File: src/rtl/hazard_ctrl_pkg.sv
// Shared types and defaults for the pipeline interlock controller.
package hazard_ctrl_pkg;

   // Multiply/divide sequencer states
   typedef enum logic [1:0] {
      MD_IDLE = 2'd0,
      MD_BUSY = 2'd1,
      MD_DONE = 2'd2
   } md_state_e;

   localparam int MUL_CYCLES_DEF = 4;
   localparam int DIV_CYCLES_DEF = 32;
   localparam int CNT_W_DEF      = 6;

   // True when the ID instruction really reads src and src equals dst
   function automatic logic reg_match(input logic use_r,
                                      input logic [4:0] src,
                                      input logic [4:0] dst);
      return use_r && (src == dst);
   endfunction

endpackage

File: src/rtl/hazard_ctrl_md_seq.sv
// Multiply/divide occupancy sequencer: FSM plus down-counter.
//
//   state   | meaning
//   --------+-----------------------------------------------
//   MD_IDLE | unit free, a start may be accepted
//   MD_BUSY | unit occupied, counter running down to 0
//   MD_DONE | last occupancy cycle, HI/LO written back
//
// BUSY lasts N-1 cycles (cnt loaded with N-2 and counted to 0) and DONE
// lasts one, so the unit is occupied exactly N unfrozen cycles.
module hazard_ctrl_md_seq
   import hazard_ctrl_pkg::*;
#(
   parameter int MUL_CYCLES = MUL_CYCLES_DEF,
   parameter int DIV_CYCLES = DIV_CYCLES_DEF,
   parameter int CNT_W      = CNT_W_DEF
) (
   input  logic clk,
   input  logic rst_n,
   input  logic i_start,
   input  logic i_div,
   input  logic i_freeze,
   output logic o_busy,
   output logic o_done
);

   localparam logic [CNT_W-1:0] LD_MUL = CNT_W'(MUL_CYCLES - 2);
   localparam logic [CNT_W-1:0] LD_DIV = CNT_W'(DIV_CYCLES - 2);

   md_state_e        r_state;
   md_state_e        w_state_nxt;
   logic [CNT_W-1:0] r_cnt;
   logic [CNT_W-1:0] w_cnt_nxt;

   // State and counter registers; reset aborts any operation in flight
   always_ff @(posedge clk or negedge rst_n) begin
      if (!rst_n) begin
         r_state <= MD_IDLE;
         r_cnt   <= '0;
      end else begin
         r_state <= w_state_nxt;
         r_cnt   <= w_cnt_nxt;
      end
   end

   // Next state and counter; a frozen cycle holds everything
   always_comb begin
      w_state_nxt = r_state;
      w_cnt_nxt   = r_cnt;
      if (!i_freeze) begin
         case (r_state)
            MD_IDLE: begin
               if (i_start) begin
                  w_state_nxt = MD_BUSY;
                  w_cnt_nxt   = i_div ? LD_DIV : LD_MUL;
               end
            end
            MD_BUSY: begin
               if (r_cnt == '0) w_state_nxt = MD_DONE;
               else             w_cnt_nxt   = r_cnt - 1'b1;
            end
            MD_DONE: w_state_nxt = MD_IDLE;
            default: w_state_nxt = MD_IDLE;
         endcase
      end
   end

   assign o_busy = (r_state != MD_IDLE);
   assign o_done = (r_state == MD_DONE);

endmodule

File: src/rtl/hazard_ctrl.sv
// Pipeline interlock controller: load-use and MD hazard detection,
// memory-wait freeze and the IF/ID/EX stall/bubble controls.
module hazard_ctrl
   import hazard_ctrl_pkg::*;
#(
   parameter int MUL_CYCLES = MUL_CYCLES_DEF,
   parameter int DIV_CYCLES = DIV_CYCLES_DEF,
   parameter int CNT_W      = CNT_W_DEF
) (
   input  logic       clk,
   input  logic       rst_n,
   input  logic [4:0] id_rs,
   input  logic [4:0] id_rt,
   input  logic       id_use_rs,
   input  logic       id_use_rt,
   input  logic       id_md_start,
   input  logic       id_md_div,
   input  logic       id_hilo_rd,
   input  logic [4:0] ex_rd,
   input  logic       ex_memread,
   input  logic       mem_wait,
   output logic       stall_if,
   output logic       stall_id,
   output logic       bubble_ex,
   output logic       freeze,
   output logic       md_busy,
   output logic       md_done
);

   logic w_lu;
   logic w_mdh;
   logic w_hold;
   logic w_start_ok;
   logic w_md_busy;
   logic w_md_done;

   // Hazard detection; r0 writes never interlock
   always_comb begin
      w_lu  = ex_memread && (ex_rd != 5'd0) &&
              (reg_match(id_use_rs, id_rs, ex_rd) ||
               reg_match(id_use_rt, id_rt, ex_rd));
      w_mdh = w_md_busy && (id_md_start || id_hilo_rd);
   end

   // Priority: freeze overrides every stall, MD and load-use stall alike.
   // A start is only taken in IDLE, where mdh cannot be set, so lu and
   // freeze are the only things that can hold it back.
   always_comb begin
      w_hold     = !mem_wait && (w_mdh || w_lu);
      w_start_ok = id_md_start && !mem_wait && !w_lu;
   end

   hazard_ctrl_md_seq #(
      .MUL_CYCLES (MUL_CYCLES),
      .DIV_CYCLES (DIV_CYCLES),
      .CNT_W      (CNT_W)
   ) u_md_seq (
      .clk      (clk),
      .rst_n    (rst_n),
      .i_start  (w_start_ok),
      .i_div    (id_md_div),
      .i_freeze (mem_wait),
      .o_busy   (w_md_busy),
      .o_done   (w_md_done)
   );

   assign freeze    = mem_wait;
   assign stall_if  = w_hold;
   assign stall_id  = w_hold;
   assign bubble_ex = w_hold;
   assign md_busy   = w_md_busy;
   assign md_done   = w_md_done;

endmodule
File: config.mk
export PLATFORM = asap7
export DESIGN_NAME = hazard_ctrl
export DESIGN_NICKNAME = d
export VERILOG_FILES = /design/src/rtl/hazard_ctrl_pkg.sv /design/src/rtl/hazard_ctrl_md_seq.sv /design/src/rtl/hazard_ctrl.sv
export SDC_FILE = /design/constraint.sdc
export NUM_CORES = 1
export LEC_CHECK = 0
export BUFFER_PORTS_ARGS = -buffer_cell BUFx2_ASAP7_75t_R
export CAP_MARGIN = 20
export CELL_PAD_IN_SITES_DETAIL_PLACEMENT = 1
export CELL_PAD_IN_SITES_GLOBAL_PLACEMENT = 2
export CORE_ASPECT_RATIO = 1.25
export CORE_MARGIN = 1
export CORE_UTILIZATION = 34
export CORNER = WC
export CTS_CLUSTER_DIAMETER = 25
export DETAILED_ROUTE_END_ITERATION = 6
export HOLD_SLACK_MARGIN = 3.0
export PLACE_DENSITY_LB_ADDON = 0.1
export SETUP_SLACK_MARGIN = 40.0
export SLEW_MARGIN = 20
export SYNTH_ARGS = -nofsm -noshare
export SYNTH_HDL_FRONTEND = slang
export SYNTH_HIERARCHICAL = 1
export SYNTH_MINIMUM_KEEP_SIZE = 0
export SYNTH_SLANG_ARGS = --single-unit
export TNS_END_PERCENT = 1
File: constraint.sdc
# times in ps, capacitances in fF
create_clock -name clk -period 658 [get_ports clk]
set_input_delay 0 -clock clk [delete_from_list [all_inputs] [get_ports clk]]
set_output_delay 0 -clock clk [all_outputs]
set_load 3 [all_outputs]
==> flow_summary.yaml, run 1 <==
sta:
  tns_ps: 0
  drv_slew: 0
  slew_headroom_pct: 60.9
  fin_skew_ps: 4.03
  setup_slack_ps: 294
  hold_viol: 0
  grt_setup_unrepaired: "false"
  worstMarginPinSlew_ps: 125
  finalWorstPathRequiredPeriod_ps: 364
  fin_crit_sh_pct: 55.4
  max_freq_mhz: 2740
  finalSetupViolCount: 0
final_layout:
  drive_gt1_share_pct: 60.3
  design_area_um2: 14.8
  final_util_pct: 47.8
  fillers: 221
  antennaDiodeCount: 0
  nets: 142
  multi_input_comb_area_um2: 6.85
  regArea_um2: 3.03
  area_delta_synth_final_pct: 36.4
detailed_routing:
  routed_wl_um: 241
  drt_first_pass_iters: 2
  routedWlPerCell_um: 1.49
  drc_errors: 0
  viasPerCell: 5.38
  ant_nets: 0
  vias: 872
  first_iter_violations: 7
synthesis:
  ys_ff_latch: 8
  ys_top_cells_by_count: "10 x XNOR2x2, 8 x DFFASRHQNx1, 7 x INVx1, 7 x OA211x2, 5 x NAND2x1"
  async_flop_share_pct: 100
  yosysTopAreaCellShare_pct: 28.0
  yosys.area.top_type: "DFFASRHQNx1"
  synthTopCellsByArea: "DFFASRHQNx1 28%, XNOR2x2 15%, OA211x2 7.5%"
  syn_avg_cell_area_um2: 0.144
  ys.flop_type: "DFFASRHQNx1"
  yosys.cell_types.count: 28
  yosysSeqAreaShare_pct: 28.0
  synth_most_common_cell: "XNOR2x2"
  netlist_instances: 75
  synth.cell_area_um2: 10.8
  synth_warnings: 33
critical_path:
  startpoint: "u_md_seq/r_state[0]"
  critPathMaxFanout: 7
  required_ps: 681
  reg2reg_from: "u_md_seq/r_state[0]"
  end_kind: "register"
  crit_arrival_ps: 387
  reg2reg_setup_slack_ps: 294
  worst-setup-path-type: "register to register"
  critPathLaunchType: "register"
placed_design:
  dpl.hpwl_um: 204
  gp_congestion: 0.487
  place_area_um2: 14.1
  place_ws_ps: 272
  port_buffers: 29
floorplan:
  die-area_um2: 58.5
  io_pins: 30
  coreArea_um2: 30.9
  die_x_um: 7.05
  num_rows: 23
  die_h_um: 8.31
  start_util_pct: 35.1
global_route:
  grtUsageTotal_pct: 5.18
  grt_overflow: 0
  grt_pass1_vias: 916
  grt_pass1_wl_um: 377
  grt_max_degree: 9
clocking:
  cts_buffers: 3
  cts-root-buf: "BUFx2"
  cts_setup_buffers: 0
  clock_tree.buffer_depth: 2
  insertion_delay_ps: 57
  cts-htree-levels: 1
  clk_pin_slew_ps: 23
  clock_sinks: 8
  cts_tree: "built"
status:
  outcome: "complete, no violations"
power:
  ir_drop_uv: 1340
  p_per_area_mw_per_mm2: 4180
  p_leak_nw: 137
min_path:
  hold_path.startpoint: "mem_wait"
  hp-class: "primary input to register"
flow_run:
  drv_cap: 0
where the power goes:
| group | internal, mW | switching [mW] | leakage (nW) | total, mW |
|---|---|---|---|---|
| clock | 0.00362 | 0.00392 | 2.83 | 0.00754 |
| combinational | 0.0166 | 0.0145 | 117 | 0.0313 |
| sequential | 0.0157 | 0.00711 | 17.9 | 0.0229 |
| total | 0.0360 | 0.0256 | 137 | 0.0616 |
cells by family (layout without fill, tap and decap cells):
logic type / Yosys count / after routing / synth area share (%)
AO/OA/AOI/OAI: 22 / 22 / 24.7
AND/OR/NAND/NOR: 22 / 22 / 23.9
other: 1 / 8 / 0.404
XOR/XNOR: 10 / 10 / 14.8
buffers and inverters: 12 / 46 / 8.22
flip-flops: 8 / 8 / 28.0
routing by layer:
metal	track usage, %	routed length (um)
M2	9.83	80
M3	9.99	116
M4	2.14	17
M5	3.54	26
M6	0	0
M7	0	0
cell usage in the layout (no fill, tap or decap):
cell	count
NAND2x1	5
AND3x1	2
NAND3x2	1
AND4x1	3
AND5x2	1
AND4x2	1
NOR2x1	1
DFFASRHQNx1	8
INVx5	1
BUFx2	38
AO21x2	1
INVx1	7
XNOR2x2	10
OA21x2	4
AND5x1	2
AOI21x1	2
TIEHIx1	8
OR4x2	1
OAI22x1	3
AO32x1	1
AND2x2	3
OAI21x1	2
OR5x1	1
AO21x1	1
AO31x2	1
OA211x2	7
NAND2x2	1
state kept, by name, indices dropped and copies added, names as in the netlist:
| signal | count |
|---|---|
| u_md_seq/r_cnt | 6 |
| u_md_seq/r_state | 2 |
repair_timing:
action | CTS | global route
setup endpoints to repair | 0 | 0
hold buffers | 6 | 0
hold endpoints to repair | 13 | 0
resized for setup | 0 | 0
through the flow:
stage          instances  hold slack (ps)  power [mW]
2_1_floorplan         82            -28.2      0.0480
3_3_place_gp         153             4.54      0.0536
3_5_place_dp         153             5.04      0.0539
4_1_cts              162             5.44      0.0619
5_1_grt              162             3.67      0.0642
6_report             162             7.04      0.0616
path summary, 6_finish.rpt:
| kind | endpoint | depth (start not counted) |
|---|---|---|
| max in group asynchronous | u_md_seq/r_state[1] | 4 |
| max reg2reg | u_md_seq/r_cnt[2] | 4 |
| max | u_md_seq/r_cnt[2] | 4 |
| min reg2reg | u_md_seq/r_cnt[4] | 1 |
| min | u_md_seq/r_state[1] | 3 |
| min in group asynchronous | u_md_seq/r_cnt[0] | 4 |
critical path, stage by stage (launching register included):
cell and delay [ps]:
DFFASRHQNx1 136, INVx5 36, OA211x2 70, OA211x2 66
OAI22x1 22
layout make-up:
cell class	count	area share, %
multi-input combinational	54	46.4
sequential	8	20.6
timing repair buffer	35	17.3
tap	46	9.09
inverter	8	2.77
tie	8	2.37
clock buffer	3	1.48
Note: power is estimated with default switching activity, not from simulation.
==> run 2: changes to the inputs <==
- CORE_UTILIZATION: 34 -> 28
- clock period: 658 -> 315 ps (I/O delays scaled with it)
==> run 2 against run 1 <==
  * The run now ends with setup timing unresolved
  * Final cell count increased by 13%
  * Combinational power increased to 2.9 times the previous value
  * Sequential power increased by 73%
  * Sequential cell count unchanged
  * Routed wire length increased by 5.8%
  * Highest routed layer unchanged
  * Worst hold slack improved by 0.82 ps
  * Setup slack got worse by 330 ps
  * Die area increased by 16%
  * Clock skew about the same
  * First-iteration DRC count increased by 14%
  * Critical path depth increased by 1
  * Clock power increased by 100%
==> flow_summary.yaml, run 2 (synthesis results as in run 1) <==
power:
  p_sw_mw: 0.0562
  p_int_mw: 0.0890
  p_leak_nw: 165
  seqPwrFrac_pct: 27.2
  p_per_area_mw_per_mm2: 8890
  switching_share_pct: 38.7
  p_clk_share_pct: 10.4
  comb_power_share_pct: 62.4
  ir_drop_uv: 2630
sta:
  fin_skew_ps: 4.01
  drv_slew: 0
  worstMarginPinSlew_ps: 89.6
  max_freq_mhz: 2860
  tns_ps: -152
  slew_headroom_pct: 72.0
  finalSetupViolCount: 9
  fin_crit_sh_pct: 111
  grt_setup_unrepaired: "true"
  timing.hold.ws_ps: 7.87
  hold_viol: 0
  finalWorstPathRequiredPeriod_ps: 350
  setup_slack_ps: -35.0
detailed_routing:
  ant_nets: 0
  first_iter_violations: 8
  vias: 903
  viasPerCell: 4.93
  drc_errors: 0
  routed_wl_um: 255
  drt_first_pass_iters: 3
  routedWlPerCell_um: 1.39
status:
  outcome: "complete, but fails checks"
  violations: "setup timing"
floorplan:
  die_h_um: 8.95
  die-area_um2: 67.6
  num_rows: 25
  io_pins: 30
  die_x_um: 7.56
  start_util_pct: 29.1
  coreArea_um2: 37.2
critical_path:
  crit_buf_inv: 2
  crit_arrival_ps: 350
  critPathSlowestCell: "DFFASRHQNx1"
  critPathLaunchType: "register"
  cpMostUsedCell: "BUFx3"
  critPathMaxFanout: 3
  required_ps: 315
  critical_path.top_delay_family: "flip-flops"
  end_kind: "primary output"
  critical_path.cell_chain: "BUFx3 -> NAND2x1 -> OA211x2 -> AO31x2 -> BUFx3"
  worst-setup-path-type: "register to primary output"
  cpPeakStageDelay_ps: 116
clocking:
  cts_tree: "built"
  insertion_delay_ps: 55
  clk_pin_slew_ps: 22
  cts-htree-levels: 1
  clock_sinks: 8
  cts-root-buf: "BUFx2"
  cts_buffers: 3
  clock_tree.buffer_depth: 2
final_layout:
  stdcell_count: 183
  nets: 159
  drive_gt1_share_pct: 65.4
  final_cell_mix: "46 x BUFx2, 10 x XNOR2x2, 8 x DFFASRHQNx1, 8 x TIEHIx1"
  largest_register: "u_md_seq/r_cnt"
  largest_reg_flops: 6
  reg_top3: "u_md_seq/r_cnt x6, u_md_seq/r_state x2"
  antennaDiodeCount: 0
  layout_commonest_cell: "BUFx2"
  area_delta_synth_final_pct: 51.2
flow_run:
  drv_cap: 0
placed_design:
  port_buffers: 29
  placedCellCount: 172
  dpl.hpwl_um: 233
  gp_congestion: 0.491
min_path:
  hp-class: "primary input to register"
global_route:
  grt_max_degree: 9
  grtUsageTotal_pct: 5.23
  grt_overflow: 0
  grt_pass1_vias: 1015
  grt_pass1_wl_um: 451
run 2: power groups by stage:
stage	clock network, mW	registers (mW)	logic [mW]
after floorplan	0	0.0449	0.0551
final	0.0152	0.0396	0.0907
after CTS	0.0156	0.0399	0.0913
after global routing	0.0165	0.0405	0.0959
after global placement	0	0.0402	0.0877
after detailed placement	0	0.0404	0.0877
run 2: cell type report:
class / count / area, um^2
clock buffer: 3 / 0.219
fill: 262 / 20.8
inverter: 8 / 0.408
multi-input combinational: 54 / 6.85
sequential: 8 / 3.03
tap: 50 / 1.46
tie: 8 / 0.350
timing repair buffer: 52 / 4.04
run 2: path summary, 6_finish.rpt:
check,startpoint,endpoint,slack [ps],depth (start not counted)
worst min-delay path,mem_wait,u_md_seq/r_state[1],8,3
worst max register to register,u_md_seq/r_cnt[4],u_md_seq/r_cnt[0],-9,4
worst max-delay path,u_md_seq/r_state[0],bubble_ex,-35,5
worst min register to register,u_md_seq/r_cnt[2],u_md_seq/r_cnt[2],111,2
max in group asynchronous,rst_n,u_md_seq/r_state[1],284,4
min in group asynchronous,rst_n,u_md_seq/r_cnt[4],9,4
run 2: worst reg2reg max path, stage by stage (launching register included):
cell         delay, ps
DFFASRHQNx1        100
AND5x2              67
NAND3x2             38
AND5x1              68
AO21x2              26
run 2: layer usage:
metal / vias to the layer above / global-route usage [%] / wire length, um
M2: 473 / 9.22 / 83
M5: 0 / 2.58 / 11
M7: - / 0 / 0
M4: 13 / 1.94 / 19
M3: 38 / 11.6 / 141
M1: 379 / - / -
M6: 0 / 0 / 0
run 2: metrics by stage:
stage	util, %	setup WS (ps)	instance area (um^2)	total power [mW]
CTS	43.8	-37.5	16.3	0.147
floorplan	-	-28.9	11.1	0.100
finish	44.0	-35.0	16.4	0.145
global placement	41.6	-56.8	15.5	0.128
detailed placement	41.6	-60.2	15.5	0.128
global route	44.0	-46.5	16.4	0.153
run 2: timing repair:
item                       4_1_cts  5_1_grt
setup endpoints to repair       13       13
setup buffers                    2        0
gates resized for setup          5        1
pin swaps                        4        1
hold endpoints to repair        13        1
hold buffers                     5        1
==> run 3: changes to the inputs <==
- BUFFER_PORTS_ARGS: -buffer_cell BUFx2_ASAP7_75t_R -> unset
- CORE_UTILIZATION: 28 -> 34
- DONT_BUFFER_PORTS: unset -> 1
- PLACE_DENSITY: unset -> 0.74
- PLACE_DENSITY_LB_ADDON: 0.1 -> unset
==> run 3 against run 2 <==
  * The run still ends with setup timing unresolved
  * Sequential cell count did not move
  * Clock power hardly changed
  * Highest routed layer unchanged
  * Sequential power fell by 4%
  * Clock skew decreased by 0.50 ps
  * Largest power group unchanged
==> flow_summary.yaml, run 3 (synthesis results as in run 1) <==
status:
  outcome: "complete, but fails checks"
  violations: "setup timing"
sta:
  finalWorstPathRequiredPeriod_ps: 325
  finalSetupViolCount: 8
  fin_skew_ps: 3.51
  worstMarginPinSlew_ps: 82.9
  slew_headroom_pct: 74.1
  drv_slew: 0
  tns_ps: -48.3
  setup_slack_ps: -9.94
  hold_viol: 0
  fin_crit_sh_pct: 103
  grt_setup_unrepaired: "true"
  max_freq_mhz: 3080
clocking:
  cts_tree: "built"
  clock_sinks: 8
  cts_buffers: 3
  clk_pin_slew_ps: 23
  insertion_delay_ps: 55
  clock_tree.buffer_depth: 2
  cts-root-buf: "BUFx2"
  cts-htree-levels: 1
critical_path:
  critPathMaxFanout: 4
  crit_arrival_ps: 347
  critPathLaunchType: "register"
  required_ps: 337
  end_kind: "register"
  worst-setup-path-type: "register to register"
global_route:
  grtUsageTotal_pct: 5.02
  grt_pass1_vias: 918
  grt_pass1_wl_um: 377
  grt_max_degree: 9
  grt_overflow: 0
detailed_routing:
  drc_errors: 0
  viasPerCell: 5.41
  routed_wl_um: 236
  drt_first_pass_iters: 2
  ant_nets: 0
  vias: 849
  first_iter_violations: 18
  routedWlPerCell_um: 1.50
final_layout:
  stdcell_count: 157
  layout_commonest_cell: "BUFx2"
  antennaDiodeCount: 0
  multi_input_comb_area_um2: 6.91
  largest_register: "u_md_seq/r_cnt"
  design_area_um2: 14.6
  final_cell_mix: "25 x BUFx2, 10 x XNOR2x2, 8 x DFFASRHQNx1, 8 x TIEHIx1"
  area_delta_synth_final_pct: 35.3
  largest_reg_flops: 6
  drive_gt1_share_pct: 60.4
  nets: 137
  regArea_um2: 3.03
  fillers: 213
  reg_top3: "u_md_seq/r_cnt x6, u_md_seq/r_state x2"
floorplan:
  die_x_um: 7.05
  coreArea_um2: 30.9
  num_rows: 23
  die-area_um2: 58.5
  start_util_pct: 35.1
  die_h_um: 8.31
  io_pins: 30
placed_design:
  gp_congestion: 0.517
  placedCellCount: 141
  place_ws_ps: -24.1
  dpl.hpwl_um: 192
  place_area_um2: 13.3
  port_buffers: 0
power:
  ir_drop_uv: 4840
  p_leak_nw: 142
  p_per_area_mw_per_mm2: 9740
flow_run:
  drv_cap: 0
min_path:
  hp-class: "primary input to async pin"
==> run 3: layer usage <==
layer	wire [um]	track usage (%)
M7	0	0
M6	0	0
M5	11	2.02
M4	26	3.06
M3	115	11.1
M2	81	8.24
==> run 3: metrics by stage <==
| stage | hold slack (ps) | util (%) | power [mW] |
|---|---|---|---|
| 2_1_floorplan | -28.2 | - | 0.100 |
| 3_3_place_gp | -27.9 | 43.1 | 0.119 |
| 3_5_place_dp | -27.9 | 43.1 | 0.120 |
| 4_1_cts | 9.15 | 46.7 | 0.140 |
| 5_1_grt | 9.49 | 47.4 | 0.149 |
| 6_report | 9.54 | 47.4 | 0.143 |
==> run 3: worst paths after layout <==
check                             startpoint           endpoint  slack (ps)  cells after the start
min reg2reg                u_md_seq/r_cnt[3]  u_md_seq/r_cnt[3]         111                      2
max                        u_md_seq/r_cnt[1]  u_md_seq/r_cnt[4]         -10                      5
min in group clk                   id_md_div  u_md_seq/r_cnt[4]          11                      4
max reg2reg                u_md_seq/r_cnt[1]  u_md_seq/r_cnt[4]         -10                      5
max in group asynchronous              rst_n  u_md_seq/r_cnt[4]         284                      4
min                                    rst_n  u_md_seq/r_cnt[5]          10                      4
==> run 3: timing repair <==
action                                  CTS  global route
pin swaps                                 2             5
resized for setup                         6             2
setup buffers                             3             2
hold buffers                              8             0
endpoints found under the setup margin   13            12
hold endpoints to repair                 14             0
==> run 3: cell type report <==
cell class                      instances  area share, %
Multi-Input combinational cell         54           47.2
Sequential cell                         8           20.7
Timing Repair Buffer                   30           16.1
Tap cell                               46           9.16
Inverter                                8           2.89
Tie cell                                8           2.39
Clock buffer                            3           1.49
==> run 3: power breakdown <==
part           leakage (nW)  internal, mW  switching (mW)
Clock                  2.83       0.00755         0.00746
Sequential             17.9        0.0328         0.00534
Combinational           121        0.0471          0.0422
Total                   142        0.0875          0.0550
==> run 3: worst max-delay path: stages, from the launching register on <==
cell and delay, ps:
DFFASRHQNx1 92, BUFx2 42, AND4x1 58, AND4x2 58
AOI21x1 19, OAI22x1 23
